<file path="src/rtl/zle_pkg.sv">
// Shared zero run-length token definitions for the ZLE encoder and the zld_xca decoder.
// Token layout: bit TOK_RUN_BIT selects literal (value in low W bits) or zero run (low W bits = length-1).
package zle_pkg;

  localparam int W           = 3;
  localparam int TW          = W + 1;
  localparam int TOK_RUN_BIT = W;

  localparam logic TOK_LIT = 1'b0;
  localparam logic TOK_RUN = 1'b1;

  typedef enum logic {
    LOAD = 1'b0,
    RUN  = 1'b1
  } state_e;

endpackage

</file>
<file path="src/rtl/zld_xca_if.sv">
// Token-in / value-out stream bundle for zld_xca; each side is data, valid and back-pressure.
// slave is the decoder's view, master is the surrounding producer/consumer.
interface zld_xca_if;
  import zle_pkg::*;

  logic [TW-1:0] i_d;
  logic          i_v;
  logic          i_b;
  logic [W-1:0]  o_d;
  logic          o_v;
  logic          o_b;

  modport slave  (input  i_d, i_v, o_b, output i_b, o_d, o_v);
  modport master (output i_d, i_v, o_b, input  i_b, o_d, o_v);

endinterface

</file>
<file path="src/rtl/zld_xca_fsm.sv">
// Control for the zero run-length decoder: state register, token acceptance,
// back-pressure and load enables for the datapath registers.
//
//   state | meaning
//   LOAD  | accepting tokens; literals and single-zero runs never leave LOAD
//   RUN   | emitting the remaining zeros of a run, no tokens accepted
module zld_xca_fsm
  import zle_pkg::*;
(
  input  logic clock,
  input  logic reset,
  input  logic i_v,
  input  logic o_v,
  input  logic o_b,
  input  logic cnt_one,
  input  logic tok_run,
  input  logic run_zero,
  output logic i_b,
  output logic accept,
  output logic od_load,
  output logic od_lit,
  output logic ov_load,
  output logic ov_next,
  output logic cnt_load,
  output logic cnt_dec
);

  state_e state_q;
  state_e state_d;
  logic   slot_free;
  logic   in_run;

  assign slot_free = ~(o_v & o_b);
  assign in_run    = (state_q == RUN);

  // Stall upstream while reset is held, too, so nothing is lost across reset.
  assign i_b = ~reset | in_run | ~slot_free;

  always_comb begin
    accept   = ~in_run & slot_free & i_v;
    od_lit   = accept & ~tok_run;
    od_load  = slot_free & (accept | in_run);
    ov_load  = slot_free;
    ov_next  = in_run | i_v;
    cnt_load = accept & tok_run;
    cnt_dec  = slot_free & in_run;
    state_d  = state_q;
    if (accept && tok_run && !run_zero) begin
      state_d = RUN;
    end
    if (in_run && slot_free && cnt_one) begin
      state_d = LOAD;
    end
  end

  always_ff @(posedge clock or negedge reset) begin
    if (!reset) begin
      state_q <= LOAD;
    end else begin
      state_q <= state_d;
    end
  end

endmodule

</file>
<file path="src/rtl/zld_xca.sv">
// Zero run-length decoder top: turns ZLE tokens back into the W-bit value stream.
// Optional ZLD_ERRCHK_EN adds a sticky err output flagging literal-zero tokens.
module zld_xca
  import zle_pkg::*;
(
  input  logic        clock,
  input  logic        reset,
  zld_xca_if.slave    bus
`ifdef ZLD_ERRCHK_EN
  ,
  output logic        err
`endif
);

  logic [W-1:0] o_d_q;
  logic         o_v_q;
  logic [W-1:0] cnt_q;

  logic [TW-1:0] tok;
  logic          tok_run;
  logic          run_zero;
  logic          cnt_one;
  logic          accept;
  logic          od_load;
  logic          od_lit;
  logic          ov_load;
  logic          ov_next;
  logic          cnt_load;
  logic          cnt_dec;

  assign tok      = bus.i_d;
  assign tok_run  = (tok[TOK_RUN_BIT] == TOK_RUN);
  assign run_zero = (tok[W-1:0] == '0);
  assign cnt_one  = (cnt_q == W'(1));

  zld_xca_fsm u_fsm (
    .clock    (clock),
    .reset    (reset),
    .i_v      (bus.i_v),
    .o_v      (o_v_q),
    .o_b      (bus.o_b),
    .cnt_one  (cnt_one),
    .tok_run  (tok_run),
    .run_zero (run_zero),
    .i_b      (bus.i_b),
    .accept   (accept),
    .od_load  (od_load),
    .od_lit   (od_lit),
    .ov_load  (ov_load),
    .ov_next  (ov_next),
    .cnt_load (cnt_load),
    .cnt_dec  (cnt_dec)
  );

  // cnt counts zeros still owed after the one emitted on acceptance; RUN exits at 1.
  always_ff @(posedge clock or negedge reset) begin
    if (!reset) begin
      o_d_q <= '0;
      o_v_q <= 1'b0;
      cnt_q <= '0;
    end else begin
      if (od_load) begin
        o_d_q <= od_lit ? tok[W-1:0] : '0;
      end
      if (ov_load) begin
        o_v_q <= ov_next;
      end
      if (cnt_load) begin
        cnt_q <= tok[W-1:0];
      end else if (cnt_dec) begin
        cnt_q <= cnt_q - W'(1);
      end
    end
  end

  assign bus.o_d = o_d_q;
  assign bus.o_v = o_v_q;

`ifdef ZLD_ERRCHK_EN
  logic err_q;

  always_ff @(posedge clock or negedge reset) begin
    if (!reset) begin
      err_q <= 1'b0;
    end else if (accept && !tok_run && run_zero) begin
      err_q <= 1'b1;
    end
  end

  assign err = err_q;
`endif

endmodule

</file>
<file path="src/flat_wrapper.sv">
// flat-port wrapper written by rule: the top's interface ports become plain ports
module zld_xca_flat import zle_pkg::*;
  (clock, reset, bus_i_d, bus_i_v, bus_o_b, bus_i_b, bus_o_d, bus_o_v);
  zld_xca_if bus_i ();
  input  logic clock;
  input  logic reset;
  input wire logic [$bits(bus_i.i_d)-1:0] bus_i_d;
  input wire logic [$bits(bus_i.i_v)-1:0] bus_i_v;
  input wire logic [$bits(bus_i.o_b)-1:0] bus_o_b;
  output wire logic [$bits(bus_i.i_b)-1:0] bus_i_b;
  output wire logic [$bits(bus_i.o_d)-1:0] bus_o_d;
  output wire logic [$bits(bus_i.o_v)-1:0] bus_o_v;
  assign bus_i.i_d = bus_i_d;
  assign bus_i.i_v = bus_i_v;
  assign bus_i.o_b = bus_o_b;
  assign bus_i_b = bus_i.i_b;
  assign bus_o_d = bus_i.o_d;
  assign bus_o_v = bus_i.o_v;
  zld_xca u_core (.clock(clock), .reset(reset), .bus(bus_i));
endmodule
</file>
<file path="config.mk">
export PLATFORM = asap7
export DESIGN_NAME = zld_xca_flat
export DESIGN_NICKNAME = d
export VERILOG_FILES = /design/src/rtl/zle_pkg.sv /design/src/rtl/zld_xca_if.sv /design/src/rtl/zld_xca_fsm.sv /design/src/rtl/zld_xca.sv /design/src/flat_wrapper.sv
export SDC_FILE = /design/constraint.sdc
export NUM_CORES = 1
export LEC_CHECK = 0
export BUFFER_PORTS_ARGS = -buffer_cell BUFx2_ASAP7_75t_R
export CAP_MARGIN = 20
export CORE_UTILIZATION = 25
export CORNER = TC
export CTS_BUF_LIST = BUFx8_ASAP7_75t_R BUFx16f_ASAP7_75t_R
export DETAILED_ROUTE_END_ITERATION = 8
export PLACE_DENSITY = 0.58
export SKIP_CTS_REPAIR_TIMING = 1
export SLEW_MARGIN = 20
export SYNTH_ARGS = -nofsm -noshare
export SYNTH_HDL_FRONTEND = slang
export SYNTH_SLANG_ARGS = --single-unit
</file>
<file path="constraint.sdc">
# times in ps, capacitances in fF
create_clock -name clock -period 210 [get_ports clock]
set_clock_uncertainty 10 [all_clocks]
set_input_delay 42 -clock clock [delete_from_list [all_inputs] [get_ports clock]]
set_output_delay 42 -clock clock [all_outputs]
set_load 0.5 [all_outputs]
</file>
<file path="asap7_excerpts/config.mk">
# Excerpt of asap7/config.mk
# A value set with ?= is a default, which the design's own settings replace.
export DONT_USE_CELLS          = *x1p*_ASAP7* *xp*_ASAP7*
export DONT_USE_CELLS          += SDF* ICG*
export IO_PLACER_H             ?= M4
export IO_PLACER_V             ?= M5
export PLACE_DENSITY ?= 0.60
export MIN_ROUTING_LAYER       ?= M2
export MIN_CLK_ROUTING_LAYER   ?= M4
export MAX_ROUTING_LAYER       ?= M7
</file>
<file path="asap7_excerpts/tech.lef">
# Excerpt of asap7/lef/asap7_tech_1x_201209.lef
LAYER M2
  TYPE ROUTING ;
  DIRECTION HORIZONTAL ;
  WIDTH 0.018 ;
  PITCH 0.045 0.036 ;
END M2
LAYER M3
  TYPE ROUTING ;
  DIRECTION VERTICAL ;
  PITCH 0.036 ;
  WIDTH 0.018 ;
END M3
LAYER M4
  TYPE ROUTING ;
  DIRECTION HORIZONTAL ;
  PITCH 0.048 ;
  WIDTH 0.024 ;
END M4
LAYER M5
  TYPE ROUTING ;
  DIRECTION VERTICAL ;
  PITCH 0.048 ;
  WIDTH 0.024 ;
END M5
LAYER M6
  TYPE ROUTING ;
  DIRECTION HORIZONTAL ;
  PITCH 0.064 ;
  WIDTH 0.032 ;
END M6
LAYER M7
  TYPE ROUTING ;
  DIRECTION VERTICAL ;
  PITCH 0.064 ;
  WIDTH 0.032 ;
  TYPE ROUTING ;
  DIRECTION VERTICAL ;
END M7
# Excerpt of asap7/lef/asap7sc7p5t_28_R_1x_220121a.lef
SITE asap7sc7p5t
  CLASS CORE ;
  SIZE 0.054 BY 0.270 ;
END asap7sc7p5t
</file>
<file path="asap7_excerpts/setRC.tcl">
# Excerpt of asap7/setRC.tcl
# kohm/um and fF/um, for estimates until the routed wires are extracted.
set_layer_rc -layer M2 -resistance 4.62311E-02 -capacitance 1.84542E-01
set_layer_rc -layer M3 -resistance 3.63251E-02 -capacitance 1.53955E-01
set_layer_rc -layer M4 -resistance 2.03083E-02 -capacitance 1.89434E-01
set_layer_rc -layer M5 -resistance 1.93005E-02 -capacitance 1.71593E-01
set_layer_rc -layer M6 -resistance 1.18619E-02 -capacitance 1.76146E-01
set_layer_rc -layer M7 -resistance 1.25311E-02 -capacitance 1.47030E-01
set_wire_rc -signal -resistance 3.23151E-02 -capacitance 1.73323E-01
set_wire_rc -clock -resistance 5.13971E-02 -capacitance 1.44549E-01
</file>
<file path="asap7_excerpts/cells.lib">
/* An excerpt, not the whole library; the values are those that the flow read. Cells: for some kinds
   of gate, the type with the most instances after synthesis (run 1). It also covers part of the
   worst setup path after synthesis (run 1). Delay tables are given for some arcs of that path, cut
   to the rows and columns near its slews and loads. Of an arc's conditions, only those that set its
   delay on the path are kept. All files have the units and conditions of the first. Everything else
   is left out. */
/* asap7/lib/NLDM/asap7sc7p5t_AO_RVT_TT_nldm_211120.lib.gz */
library (asap7sc7p5t_AO_RVT_TT_nldm_211120) {
  delay_model : table_lookup;
  capacitive_load_unit (1,ff);
  leakage_power_unit : "1pW";
  time_unit : "1ps";
  voltage_unit : "1V";
  nom_temperature : 25;
  nom_voltage : 0.7;
  operating_conditions (PVT_0P7V_25C) {
    process : 1;
    temperature : 25;
    voltage : 0.7;
  }
  lu_table_template (delay_template_7x7_x1) {
    variable_1 : input_net_transition;
    variable_2 : total_output_net_capacitance;
  }
  cell (AO221x2_ASAP7_75t_R) {
    area : 0.16038;
    pin (Y) {
      direction : output;
      function : "(A1 * A2) + (B1 * B2) + (C)";
      timing () {
        related_pin : "C";
        timing_sense : positive_unate;
        timing_type : combinational;
        when : "(A1 * !A2 * !B1 * !B2)";
        cell_rise (delay_template_7x7_x1) {
          index_1 ("20, 40");
          index_2 ("1.44, 2.88");
          values ( \
            "25.9611, 29.4752", \
            "32.2918, 35.8479" \
          );
        }
      }
    }
    pin (A1) {
      direction : input;
      capacitance : 0.47135;
    }
    pin (A2) {
      direction : input;
      capacitance : 0.437134;
    }
    pin (B1) {
      direction : input;
      capacitance : 0.517559;
    }
    pin (B2) {
      direction : input;
      capacitance : 0.484716;
    }
    pin (C) {
      direction : input;
      capacitance : 0.481283;
    }
  }
  cell (AO32x1_ASAP7_75t_R) {
    area : 0.11664;
    leakage_power () {
      value : 118.948;
    }
    pin (Y) {
      direction : output;
      function : "(A1 * A2 * A3) + (B1 * B2)";
    }
    pin (A1) {
      direction : input;
      capacitance : 0.502399;
    }
    pin (A2) {
      direction : input;
      capacitance : 0.416872;
    }
    pin (A3) {
      direction : input;
      capacitance : 0.465327;
    }
    pin (B1) {
      direction : input;
      capacitance : 0.443051;
    }
    pin (B2) {
      direction : input;
      capacitance : 0.401133;
    }
  }
  cell (AOI211x1_ASAP7_75t_R) {
    area : 0.17496;
    pin (Y) {
      direction : output;
      function : "(!A1 * !B * !C) + (!A2 * !B * !C)";
      timing () {
        related_pin : "B";
        timing_sense : negative_unate;
        timing_type : combinational;
        when : "(!A1 * A2 * !C)";
        cell_rise (delay_template_7x7_x1) {
          index_1 ("10, 20");
          index_2 ("0.72, 1.44");
          values ( \
            "14.2052, 18.4741", \
            "16.6929, 21.0094" \
          );
        }
      }
    }
    pin (A1) {
      direction : input;
      capacitance : 0.821352;
    }
    pin (A2) {
      direction : input;
      capacitance : 0.905058;
    }
    pin (B) {
      direction : input;
      capacitance : 0.880672;
    }
    pin (C) {
      direction : input;
      capacitance : 0.96419;
    }
  }
}
/* asap7/lib/NLDM/asap7sc7p5t_INVBUF_RVT_TT_nldm_220122.lib.gz */
library (asap7sc7p5t_INVBUF_RVT_TT_nldm_211120) {
  lu_table_template (delay_template_7x7_x1) {
    variable_1 : input_net_transition;
    variable_2 : total_output_net_capacitance;
  }
  cell (BUFx6f_ASAP7_75t_R) {
    area : 0.1458;
    pin (Y) {
      direction : output;
      function : "A";
      timing () {
        related_pin : "A";
        timing_sense : positive_unate;
        timing_type : combinational;
        cell_fall (delay_template_7x7_x1) {
          index_1 ("10, 20, 40");
          index_2 ("5.76, 11.52, 23.04");
          values ( \
            "19.9362, 23.7036, 30.4251", \
            "23.4789, 27.2467, 33.9522", \
            "29.6023, 33.501, 40.2615" \
          );
        }
      }
    }
    pin (A) {
      direction : input;
      capacitance : 1.20287;
    }
  }
  cell (INVx1_ASAP7_75t_R) {
    area : 0.04374;
    leakage_power () {
      value : 51.1588;
    }
    pin (Y) {
      direction : output;
      function : "!A";
    }
    pin (A) {
      direction : input;
      capacitance : 0.619928;
    }
  }
}
/* asap7/lib/NLDM/asap7sc7p5t_OA_RVT_TT_nldm_211120.lib.gz */
library (asap7sc7p5t_OA_RVT_TT_nldm_211120) {
  lu_table_template (delay_template_7x7_x1) {
    variable_1 : input_net_transition;
    variable_2 : total_output_net_capacitance;
  }
  cell (OA211x2_ASAP7_75t_R) {
    area : 0.11664;
    pin (Y) {
      direction : output;
      function : "(A1 * B * C) + (A2 * B * C)";
      timing () {
        related_pin : "B";
        timing_sense : positive_unate;
        timing_type : combinational;
        when : "(A1 * A2 * C)";
        cell_fall (delay_template_7x7_x1) {
          index_1 ("5, 10");
          index_2 ("1.44, 2.88, 5.76");
          values ( \
            "35.09, 39.0991, 45.5272", \
            "36.8354, 40.8781, 47.2683" \
          );
        }
      }
    }
    pin (A1) {
      direction : input;
      capacitance : 0.488092;
    }
    pin (A2) {
      direction : input;
      capacitance : 0.516908;
    }
    pin (B) {
      direction : input;
      capacitance : 0.393812;
    }
    pin (C) {
      direction : input;
      capacitance : 0.404454;
    }
  }
}
/* asap7/lib/NLDM/asap7sc7p5t_SEQ_RVT_TT_nldm_220123.lib */
library (asap7sc7p5t_SEQ_RVT_TT_nldm_220123) {
  lu_table_template (delay_template_7x7) {
    variable_1 : input_net_transition;
    variable_2 : total_output_net_capacitance;
  }
  cell (DFFASRHQNx1_ASAP7_75t_R) {
    area : 0.37908;
    leakage_power () {
      value : 288.555;
    }
    pin (QN) {
      direction : output;
      function : "IQN";
      timing () {
        related_pin : "CLK";
        timing_sense : non_unate;
        timing_type : rising_edge;
        cell_fall (delay_template_7x7) {
          index_1 ("5, 10");
          index_2 ("1.44, 2.88, 5.76");
          values ( \
            "58.133, 67.2161, 80.6453", \
            "59.8579, 68.9454, 82.3745" \
          );
        }
      }
    }
    pin (CLK) {
      direction : input;
      capacitance : 0.462899;
    }
    pin (D) {
      direction : input;
      capacitance : 0.561679;
    }
    pin (RESETN) {
      direction : input;
      capacitance : 0.73979;
    }
    pin (SETN) {
      direction : input;
      capacitance : 1.07945;
    }
    ff (IQN,IQNN) {
      clear : "!SETN";
      clocked_on : "CLK";
      next_state : "!D";
      preset : "!RESETN";
    }
  }
}
/* asap7/lib/NLDM/asap7sc7p5t_SIMPLE_RVT_TT_nldm_211120.lib.gz */
library (asap7sc7p5t_SIMPLE_RVT_TT_nldm_211120) {
  lu_table_template (delay_template_7x7_x1) {
    variable_1 : input_net_transition;
    variable_2 : total_output_net_capacitance;
  }
  cell (AND2x4_ASAP7_75t_R) {
    area : 0.1458;
    pin (Y) {
      direction : output;
      function : "(A * B)";
      timing () {
        related_pin : "A";
        timing_sense : positive_unate;
        timing_type : combinational;
        cell_fall (delay_template_7x7_x1) {
          index_1 ("20, 40");
          index_2 ("2.88, 5.76, 11.52");
          values ( \
            "24.7494, 27.8549, 33.1097", \
            "31.4456, 34.5488, 39.899" \
          );
        }
      }
    }
    pin (A) {
      direction : input;
      capacitance : 1.02282;
    }
    pin (B) {
      direction : input;
      capacitance : 0.986417;
    }
  }
}
</file>
Word-level counts from Yosys, hierarchy flattened. Index checks and enable logic that the tools add are counted.

Register bits after elaboration: 8. Logic and storage cells: 34. Output and inout bits: 5.

Add/sub/neg operators: 1. Reduce and logical (&&, ||, !) cells: 8. Equality and inequality tests: 1. Muxes and demuxes: 5. Bitwise logic cells: 15.

Operators by type and width (number): 3-bit 2-to-1 mux (3); 1-bit AND (7); 1-bit logical AND (4); 1-bit inverter (4); 1-bit bitwise OR (4); 2-bit nonzero test (2); 3-bit by 1-bit == test with 1-bit output, second input constant (1); 3-bit logical NOT (1); 3-bit by 1-bit subtractor with 3-bit output, second input constant (1); 1-bit 2-to-1 mux (2); 1-bit logical NOT (1).

Logic depth before layout (Yosys ltp). Gate-level depths: netlist (run 1).

Depth after elaboration: 8. Depth in mapped cells: 5. Gate-level depth less buffers: 4.

Hierarchy. A second synthesis (run 1) with hierarchy kept.

Cell total of the unflattened synthesis: 54. Area, all modules: 7.013 um^2.

By module, submodules not included: zld_xca (seq. area each 2.654 um^2, times used 1, cells each 37, area each 5.234 um^2); zld_xca_fsm (seq. area each 0.379 um^2, times used 1, cells each 17, area each 1.779 um^2).

Least setup slack after synthesis (run 1). Ideal clock, no wire load.

Kind: register to register. Start point: register u_core.u_fsm.state_q (netlist: u_core.u_fsm.in_run). End point: register u_core.cnt_q[1]. Setup slack: -6.7 ps. Arrival time: 186.2 ps. Cell stages (with the launch flop): 6. Path buffers: 1. Setup time: 20.5 ps. Path through: DFFASRHQNx1 > AND2x4 > OA211x2 > BUFx6f > AOI211x1 > AO221x2.

Longest elaborated chain between the ends: 5. Elaborated cells between the ends (all ways): 7. Classes of those cells: mux (1); bitwise (5); reduce/logical (1).

RTL lines: start, declared (RTL line zld_xca_fsm.sv:28) `state_e state_q;`; start signal, assigned (RTL line zld_xca_fsm.sv:60) `state_q <= state_d;`; 1-bit inverter (RTL line zld_xca_fsm.sv:40) `accept = ~in_run & slot_free & i_v;`; 1-bit AND (2 in a row) (RTL line zld_xca_fsm.sv:40); 1-bit AND (RTL line zld_xca_fsm.sv:45) `cnt_load = accept & tok_run;`; 3-bit 2-to-1 mux or 2-bit nonzero test (tied branches); end signal, assigned (RTL line zld_xca.sv:69) `cnt_q <= tok[W-1:0];`; end signal, assigned (RTL line zld_xca.sv:71) `cnt_q <= cnt_q - W'(1);`; end, declared (RTL line zld_xca.sv:17) `logic [W-1:0] cnt_q;`.

Several ways; a longest one is shown, not always the timed one. A chain may end at the register's enable or synchronous reset.

Final worst setup path (run 1).
Start point: register u_core.u_fsm.state_q (netlist: u_core.u_fsm.in_run). End point: output bus_i_b.

Longest elaborated chain between the ends: 2.

RTL lines: 1-bit bitwise OR (2 in a row) (RTL line zld_xca_fsm.sv:37) `assign i_b = ~reset | in_run | ~slot_free;`; end, declared (RTL line flat_wrapper.sv:10) `output wire logic [$bits(bus_i.i_b)-1:0] bus_i_b;`.

No other way between the ends.

Use of the excerpt's cells after synthesis (run 1).
Cells by type: INVx1 (number 10, total area 0.437 um^2); DFFASRHQNx1 (number 8, total area 3.033 um^2); AO32x1 (number 3, total area 0.350 um^2); AO221x2 (number 2, total area 0.321 um^2); OA211x2 (number 2, total area 0.233 um^2); AOI211x1 (number 1, total area 0.175 um^2); AND2x4 (number 1, total area 0.146 um^2); BUFx6f (number 1, total area 0.146 um^2); types not in the excerpt (12) (number 16, total area 1.677 um^2); total (number 44, total area 6.517 um^2).

Slew, load and delay along the worst setup path after synthesis (run 1). Ideal clock, no wire load.

Kind: register to register. Clock arrival at the launching flip-flop: 0.0 ps.

Arc by arc: DFFASRHQNx1 (timing arc CLK to QN, transitions rise to fall, slew at the input 0.0 ps, fanout 4, load capacitance 2.56 fF, cell delay 63.5 ps); AND2x4 (timing arc A to Y, transitions fall to fall, slew at the input 35.9 ps, fanout 2, load capacitance 0.95 fF, cell delay 28.0 ps); OA211x2 (timing arc B to Y, transitions fall to fall, slew at the input 7.4 ps, fanout 1, load capacitance 1.20 fF, cell delay 35.3 ps); BUFx6f (timing arc A to Y, transitions fall to fall, slew at the input 14.8 ps, fanout 7, load capacitance 6.23 fF, cell delay 21.9 ps); AOI211x1 (timing arc B to Y, transitions fall to rise, slew at the input 11.8 ps, fanout 1, load capacitance 0.47 fF, cell delay 13.2 ps); AO221x2 (timing arc C to Y, transitions rise to rise, slew at the input 21.7 ps, fanout 1, load capacitance 0.56 fF, cell delay 24.4 ps).

Arrival time: 186.2 ps. Data required time: 179.5 ps. Setup slack: -6.7 ps.

==> results of run 1 <==
[logic make-up (layout without fill, tap and decap cells)]
family | after synthesis | after routing
AND/OR/NAND/NOR | 9 | 9
flip-flops | 8 | 8
AO/OA/AOI/OAI | 13 | 13
XOR/XNOR | 2 | 2
buffers and inverters | 11 | 31
other | 1 | 8
[placed cells by master (no fill, tap or decap), drive strengths merged, types with 2 or more instances in the layout]
master	instances
DFFASRHQN	8
INV	10
OR3	2
BUF	21
TIEHI	8
AO221	2
XNOR2	2
AND2	3
AO32	3
OA211	2
OA21	2
[registers in the layout, indices dropped and copies added, names as in the netlist]
name,cells
u_core.bus.o_d,3
u_core.cnt_q,3
u_core.u_fsm.in_run,1
u_core.bus.o_v,1
[cell type report]
cell class | count | area, µm²
Multi-Input combinational cell | 24 | 2.858
Clock buffer | 3 | 0.5249
Tap cell | 36 | 1.050
Timing Repair Buffer | 18 | 1.414
Inverter | 10 | 0.4374
Tie cell | 8 | 0.3499
Sequential cell | 8 | 3.033
Fill cell | 135 | 15.00
[per-stage QoR]
stage / hold WS (ps) / TNS [ps] / utilization, % / cell area (µm²) / instances
after floorplan: 10.84 / -8.524 / - / 6.823 / 51
after global placement: 46.29 / 0 / 35.93 / 8.865 / 101
after detailed placement: 46.24 / -1.122 / 35.93 / 8.865 / 101
after CTS: 1.458 / -39.75 / 38.06 / 9.390 / 104
after global routing: 2.254 / -63.21 / 39.18 / 9.667 / 107
final: 1.299 / -44.46 / 39.18 / 9.667 / 107
[where the power goes]
part / total (mW) / internal, mW / switching (mW)
logic: 0.105 / 0.0640 / 0.0413
clock network: 0.0645 / 0.0482 / 0.0164
registers: 0.0755 / 0.0631 / 0.0124
total: 0.245 / 0.175 / 0.0701
[metal layers]
| layer | share of wire, % | wire, µm |
|---|---|---|
| M4 | 6.7 | 8 |
| M6 | 0 | 0 |
| M7 | 0 | 0 |
| M3 | 43 | 51 |
| M2 | 42 | 50 |
| M5 | 8.3 | 10 |
[worst min-delay path by stage]
stage,startpoint,to,slack [ps]
3_3_place_gp,reset,u_core.u_fsm.in_run,46
3_5_place_dp,reset,u_core.cnt_q[0],46
2_1_floorplan,reset,u_core.bus.o_d[0],11
6_report,reset,u_core.cnt_q[0],1
4_1_cts,reset,u_core.u_fsm.in_run,1
5_1_grt,reset,u_core.u_fsm.in_run,2
[worst reg2reg max path, stage by stage (launching register included)]
cell and delay [ps]:
DFFASRHQNx1 59, BUFx3 25, AND2x4 18, OA211x2 48
AOI211x1 18, AO221x2 25
==> results.md, run 1 <==
- Status: finished, violations left
- Failing checks: setup timing
- Ys Warns: 1
- Synthesized area per cell: 0.1481 µm²
- Most frequent CP cell: BUFx3
- First-pass GRT wire length: 204 µm
- Worst R2R End: u_core.cnt_q[1]
- GR Util M3: 5.763%
- Worst Path Arrival: approximately 180 ps
- Area Overhead vs Synth: 48.33%
- Top cells by count, synth: INVx1, DFFASRHQNx1, AO32x1
- R2r setup slk: -9 ps
- Synth Instances: 44
- Setup violations, final: 4
- Crit. path cell count: 4
- Ports: 13
- Grt ovf: 0
- Critical path type: flip-flop to primary output
- Nets: just over 80
- FMAX: about 4.2 GHz
- Ys async rst share: 100.0%
- M2 track demand over resource: 6.907%
- Critical path required time: 158 ps
- CORE AREA: ~25 µm²
- Clock buffer depth: 2
- Synth top area cells: DFFASRHQNx1, INVx1, AO32x1
- GP Congestion: 0.4736
- Diode count: 0
- Vias in the first global route: a little under 500
- RSZ-0062 raised after global routing: yes
- M4 usage: 1.753%
- WL/cell: 1.121 µm
- ANT nets after route: 0
- Clock Latency Late Sink: about 41 ps
- Pleak: roughly 6.5 nW
- Die Height: 7.105 µm
- Worst setup margin: -25.48 ps
- Combinational family with the most area after synthesis: compound AO/OA/AOI/OAI gates
- Top-area cell type share of the netlist area: about 47%
- Number of max-cap violations: 0
- Iteration count of the initial detailed-routing pass: 3
- # DRC: 0
- Pwr/cell area: 25380 nW/µm²
- IO buf count: 12
- Die ar.: 50.48 µm²
- VDD IR max: 5875 µV
- Compound-gate portion of the synthesized area: between 20% and 30%
- Final min period: between 200 and 250 ps
- CTS sink count: 8
- Startpoint Class: flip-flop
- Ys flop type: DFFASRHQNx1
- CP top delay family: flip-flops
- Largest net degree at the start of global routing: 9
- Initial Util: 26.42%
- Die Wd: 7.105 µm
- First DRT Iteration DRCs: 12
- Clock Root Buffer: BUFx8
- Relative slew slack: between 80% and 90%
- Endpoints failing hold: 0
- Final period utilization: 112.1%
- #FFs+latches synth: 8
- GR Util All Layers: 3.548%
- Share of cells above drive strength 1: 45.07%
- Post-synthesis xor/xnor area fraction: 4.922%
- GR peak layer: M2
- Origin of the critical flop-to-flop path: u_core.u_fsm.in_run
- Simple-gate share of the synthesized area: 14.32%
- Row cnt: 18
- Cell taking the most area after synthesis: DFFASRHQNx1
- Register area share after synthesis: approximately 47%
- Worst r2r path cells: 5
- Adder-cell share of the synthesized area: 0%
- Bufs and invs on worst path: 3
- Mapped Area: roughly 6.5 µm²
- Worst setup path startpoint: u_core.u_fsm.in_run
- CP peak stage delay: 59 ps
- Critical path fanouts, max: 2
- Worst slack, placed: -1.122 ps
- CTS clock-pin slew for the worst setup and hold paths: 10 ps
- Vias per cell: about 4.6
- Routed WL: roughly 120 µm
- Slew at the pin closest to its max-slew limit: between 40 and 50 ps
- Dpl hpwl: slightly below 100 µm
- Slowest stage cell, crit path: DFFASRHQNx1
- Total vias in the final route: 488
- TritonCTS Buffers: 3
- Setup crit end: bus_i_b
- CP endpoint kind: primary output
- Crit path cell chain: BUFx3, OA211x2, INVx1, BUFx3
- Final slew viol count: 0
- Most common cell in the netlist: INVx1
- Power, Total: 245.3 µW
- Synth unique cells: 20
- Hold/Removal Path Class: primary input to async pin
- CTS tree: built
- H-tree levels: 1
No activity file was read; power rests on OpenSTA's default activity.
==> inputs of run 2 (changes only) <==
--- a/config.mk
+++ b/config.mk
@@ -7,13 +7,17 @@
 export LEC_CHECK = 0
 export BUFFER_PORTS_ARGS = -buffer_cell BUFx2_ASAP7_75t_R
 export CAP_MARGIN = 20
+export CORE_ASPECT_RATIO = 0.9
 export CORE_UTILIZATION = 25
 export CORNER = TC
 export CTS_BUF_LIST = BUFx8_ASAP7_75t_R BUFx16f_ASAP7_75t_R
 export DETAILED_ROUTE_END_ITERATION = 8
-export PLACE_DENSITY = 0.58
+export HOLD_SLACK_MARGIN = 10.0
+export PLACE_DENSITY = 0.57
 export SKIP_CTS_REPAIR_TIMING = 1
 export SLEW_MARGIN = 20
 export SYNTH_ARGS = -nofsm -noshare
 export SYNTH_HDL_FRONTEND = slang
+export SYNTH_HIERARCHICAL = 1
+export SYNTH_MINIMUM_KEEP_SIZE = 0
 export SYNTH_SLANG_ARGS = --single-unit
==> results.md, run 2 <==
- Synth top area cells: DFFASRHQNx1, INVx1, AND3x1
- Dpl hpwl: 100.7 µm
- Int Pwr: around 190 µW
- CTS tree: built
- First-pass GRT wire length: 217 µm
- H-tree levels: 1
- Relative slew slack: between 80% and 90%
- Ys async rst share: 100.0%
- Top-area cell type share of the netlist area: 43.24%
- Synth unique cells: 19
- Endpoints failing hold: 0
- GP Congestion: 0.4664
- Grt ovf: 0
- TritonCTS Buffers: 3
- CORE AREA: 26.77 µm²
- Ys Warns: 34
- Worst setup margin: -25.09 ps
- Initial Util: 26.20%
- Die Wd: 7.582 µm
- Area Overhead vs Synth: 51.56%
- #FFs+latches synth: 8
- Hold/Removal Path Class: primary input to flip-flop
- Final slew viol count: 0
- Worst Path Arrival: 183 ps
- Register area share after synthesis: 43.24%
- CTS sink count: 8
- Ys flop type: DFFASRHQNx1
- RSZ-0062 raised after global routing: yes
- Failing checks: setup timing
- Die ar.: 53.26 µm²
- FMAX: 4.254 GHz
- # DRC: 0
- Commonest non-fill, non-tap cell in the layout: BUFx2
- Share of cells above drive strength 1: 41.98%
- Slew at the pin closest to its max-slew limit: 59.97 ps
- Clock Latency Late Sink: 42 ps
- Nets: 91
- ANT nets after route: 0
- Setup violations, final: 8
- Vias in the first global route: 510
- Vias per cell: 4.479
- Clock power share: 23.0%
- Largest net degree at the start of global routing: 9
- Final instance count without filler cells: 117
- Most frequent cells in the layout: BUFx2, INVx1, DFFASRHQNx1, TIEHIx1, BUFx3
- Critical path fanouts, max: 3
- Cell taking the most area after synthesis: DFFASRHQNx1
- CTS clock-pin slew for the worst setup and hold paths: ~10 ps
- Row cnt: 18
- Sw frac: between 30% and 40%
- Diode count: 0
- Clock buffer depth: 2
- Clock Root Buffer: BUFx8
- Top cells by count, synth: INVx1, DFFASRHQNx1, AND3x1, AO21x1
- VDD IR max: 8074 µV
- WL/cell: between 1 and 1.5 µm
- Reg power frac: between 20% and 30%
- Power, Total: 285.0 µW
- First DRT Iteration DRCs: 11
- Final period utilization: 111.9%
- Fillers: 138
- Synth Instances: 54
- Final min period: 235.1 ps
- Total vias in the final route: 524
- Routed WL: 127 µm
- Startpoint Class: flip-flop
- Most common cell in the netlist: INVx1
- Pleak: 7.796 nW
- Ports: 13
- Die Height: between 7 and 8 µm
- Switching power: slightly above 90 µW
- GR Util All Layers: 3.313%
- Combinational power share: about half
- Status: finished, violations left
- Mapped Area: around 7.0 µm²
- Critical path type: flip-flop to primary output
- Pwr/cell area: 26820 nW/µm²
- Iteration count of the initial detailed-routing pass: 2
- CP endpoint kind: primary output
- Number of max-cap violations: 0
- Placed Cells: 111
- Critical path required time: ~160 ps
- Synthesized area per cell: 0.1299 µm²
- IO buf count: 12
## run 2: metrics by stage
| step | cell area, µm² | utilization [%] | hold slack (ps) | worst slack, ps | TNS (ps) |
|---|---|---|---|---|---|
| 6_report | 10.63 | 39.71 | 14.29 | -25.09 | -99.42 |
| 5_1_grt | 10.63 | 39.71 | 15.08 | -32.17 | -152.0 |
| 3_5_place_dp | 9.550 | 35.68 | 47.94 | -7.974 | -31.23 |
| 4_1_cts | 10.07 | 37.64 | 3.163 | -30.76 | -60.94 |
| 3_3_place_gp | 9.550 | 35.68 | 47.96 | -4.883 | -19.15 |
| 2_1_floorplan | 7.421 | - | 10.84 | -8.360 | -41.18 |
## run 2: final timing paths
path	startpoint	endpoint	slack (ps)	depth (start not counted)
max	u_core/bus.o_v	bus_i_b	-25	5
min	bus_i_d[0]	u_core/cnt_q[0]	14	2
max reg2reg	u_core/bus.o_v	u_core/bus.o_d[1]	-16	7
min reg2reg	u_core/bus.o_d[2]	u_core/bus.o_d[2]	60	2
max in group asynchronous	reset	u_core/bus.o_v	157	3
min in group asynchronous	reset	u_core/cnt_q[2]	18	3
## run 2: critical path, stage by stage, from the launching register on
cell and delay [ps]:
DFFASRHQNx1 61, INVx2 14, NAND2x2 17, AND3x1 25
INVx1 8, BUFx3 16
## run 2: routing by layer
layer  wire length (µm)  part of all wire [%]  global-route usage [%]
M7                    0                     0                       0
M6                    0                     0                       0
M5                   10                   7.9                   3.571
M4                   11                   8.7                   1.157
M3                   53                    42                   5.625
M2                   51                    40                   6.289
## run 2: logic make-up (layout without fill, tap and decap cells)
| group | Yosys count | count (layout) | synth area share [%] |
|---|---|---|---|
| AO/OA/AOI/OAI | 8 | 8 | 11.02 |
| XOR/XNOR | 3 | 3 | 7.277 |
| buffers and inverters | 12 | 33 | 7.900 |
| flip-flops | 8 | 8 | 43.24 |
| other | 2 | 8 | 1.247 |
| AND/OR/NAND/NOR | 21 | 21 | 29.31 |
## run 2: final cells by class
class	instances	area (µm²)	area share, %
clock buffer	3	0.5249	4.938
inverter	11	0.4957	4.664
multi-input combinational	32	3.630	34.16
sequential	8	3.033	28.53
tap	36	1.050	9.877
tie	8	0.3499	3.292
timing repair buffer	19	1.545	14.54
## run 2: power by group through the flow
stage / Combinational, mW / Sequential [mW] / Clock [mW]
2_1_floorplan: 0.0932 / 0.0816 / 0
3_3_place_gp: 0.120 / 0.0818 / 0
3_5_place_dp: 0.120 / 0.0817 / 0
4_1_cts: 0.121 / 0.0809 / 0.0663
5_1_grt: 0.144 / 0.0835 / 0.0675
6_report: 0.137 / 0.0820 / 0.0655
==> inputs of run 3 (changes only) <==
--- a/config.mk
+++ b/config.mk
@@ -13,7 +13,7 @@
 export CTS_BUF_LIST = BUFx8_ASAP7_75t_R BUFx16f_ASAP7_75t_R
 export DETAILED_ROUTE_END_ITERATION = 8
 export HOLD_SLACK_MARGIN = 10.0
-export PLACE_DENSITY = 0.57
+export PLACE_DENSITY = 0.42
 export SKIP_CTS_REPAIR_TIMING = 1
 export SLEW_MARGIN = 20
 export SYNTH_ARGS = -nofsm -noshare
==> results.md, run 3 (synthesis results as in run 2) <==
- # DRC: 0
- Routed WL: 133 µm
- Setup TNS: -129.7 ps
- Die ar.: about 53 µm²
- TritonCTS Buffers: 3
- WL/cell: around 1.1 µm
- Area Overhead vs Synth: 49.06%
- Reg power frac: 29.2%
- Iteration count of the initial detailed-routing pass: 3
- First DRT Iteration DRCs: 34
- Clock buffer depth: 2
- Int Pwr: 188.7 µW
- CTS clock-pin slew for the worst setup and hold paths: about 11 ps
- Largest net degree at the start of global routing: 9
- Final hold slack: between 10 and 15 ps
- CP endpoint kind: primary output
- Most frequent cells in the layout: BUFx2, INVx1, DFFASRHQNx1, TIEHIx1, BUFx3
- GP Congestion: about 0.46
- Relative slew slack: approximately four fifths
- Clock power share: 23.8%
- Hold/Removal Path Class: primary input to flip-flop
- Critical path type: flip-flop to primary output
- Combinational power share: around 47%
- Vias in the first global route: between 400 and 500
- Origin of the critical flop-to-flop path: u_core/bus.o_v
- CTS sink count: 8
- GR Util All Layers: 3.410%
- Commonest non-fill, non-tap cell in the layout: BUFx2
- Hold_sp: bus_i_d[0]
- Initial Util: between 20% and 30%
- Worst Path Arrival: 182 ps
- Clock Latency Late Sink: between 40 and 50 ps
- Pwr/cell area: between 20000 and 30000 nW/µm²
- Critical path required time: 158 ps
- Status: finished, violations left
- ANT nets after route: 0
- Final min period: 234.0 ps
- Slew at the pin closest to its max-slew limit: between 50 and 60 ps
- Clock Root Buffer: BUFx8
- Die Height: 7.024 µm
- Setup violations, final: 8
- Power, Total: about 280 µW
- Reg area: ~3.0 µm²
- Sw frac: between 30% and 40%
- Nets: between 90 and 100
- Ports: 13
- Startpoint Class: flip-flop
- Final slew viol count: 0
- Endpoints failing hold: 0
- Die Wd: about 7.6 µm
- IO buf count: 12
- Failing checks: setup timing
- FMAX: 4.274 GHz
- Total vias in the final route: just over 500
- Final period utilization: 111.4%
- First-pass GRT wire length: 220 µm
- Worst setup path startpoint: u_core/bus.o_v
- Vias per cell: between 4 and 5
- Row cnt: 18
- Number of max-cap violations: 0
- CTS tree: built
- H-tree levels: 1
- VDD IR max: 11590 µV
- Share of cells above drive strength 1: 41.98%
- Grt ovf: 0
- Switching power: approximately 90 µW
- RSZ-0062 raised after global routing: yes
- Worst setup margin: -23.98 ps
- Critical path fanouts, max: 3
- Pleak: 7.484 nW
- Diode count: 0
- Fillers: between 100 and 150
- Multi-input logic area: 3.514 µm²
- Dpl hpwl: 106.4 µm
- CORE AREA: approximately 27 µm²
run 3: routing by layer:
layer	global-route usage, %	wire length [µm]	share of wire, %	up-vias
M1	-	-	-	210
M2	7.784	60	45	275
M3	5.625	57	43	25
M4	2.469	12	9.0	7
M5	1.111	3	2.3	0
M6	0	0	0	0
M7	0	0	0	-
run 3: worst paths after layout:
check,to,slack (ps),cells past startpoint
worst max register to register,u_core/bus.o_d[0],-24,7
min in group asynchronous,u_core/bus.o_v,18,3
max in group asynchronous,u_core/cnt_q[0],158,3
worst min-delay path,u_core/cnt_q[0],15,2
worst max-delay path,bus_i_b,-24,5
worst min register to register,u_core/bus.o_d[0],60,2
run 3: critical path: stages, from the launching register on:
cell,delay (ps)
DFFASRHQNx1,61
INVx2,14
NAND2x2,15
AND3x1,25
INVx1,8
BUFx3,16
run 3: final cells by class:
| class | instances | area share (%) |
|---|---|---|
| timing repair buffer | 19 | 14.23 |
| multi-input combinational | 32 | 33.61 |
| sequential | 8 | 29.01 |
| clock buffer | 3 | 5.021 |
| tap | 36 | 10.04 |
| inverter | 11 | 4.742 |
| tie | 8 | 3.347 |
run 3: power groups by stage:
stage | registers [mW] | clock network, mW | logic (mW)
finish | 0.0811 | 0.0661 | 0.131
global route | 0.0827 | 0.0686 | 0.137
floorplan | 0.0816 | 0 | 0.0932
detailed placement | 0.0809 | 0 | 0.123
global placement | 0.0810 | 0 | 0.124
CTS | 0.0805 | 0.0669 | 0.124
run 3: stage by stage:
stage | setup WS, ps | area (µm²) | std cells | util, %
2_1_floorplan | -8.360 | 7.421 | 60 | -
3_3_place_gp | -7.619 | 9.637 | 112 | 36.00
3_5_place_dp | -9.410 | 9.637 | 112 | 36.00
4_1_cts | -30.25 | 10.16 | 115 | 37.96
5_1_grt | -29.22 | 10.45 | 117 | 39.05
6_report | -23.98 | 10.45 | 117 | 39.05
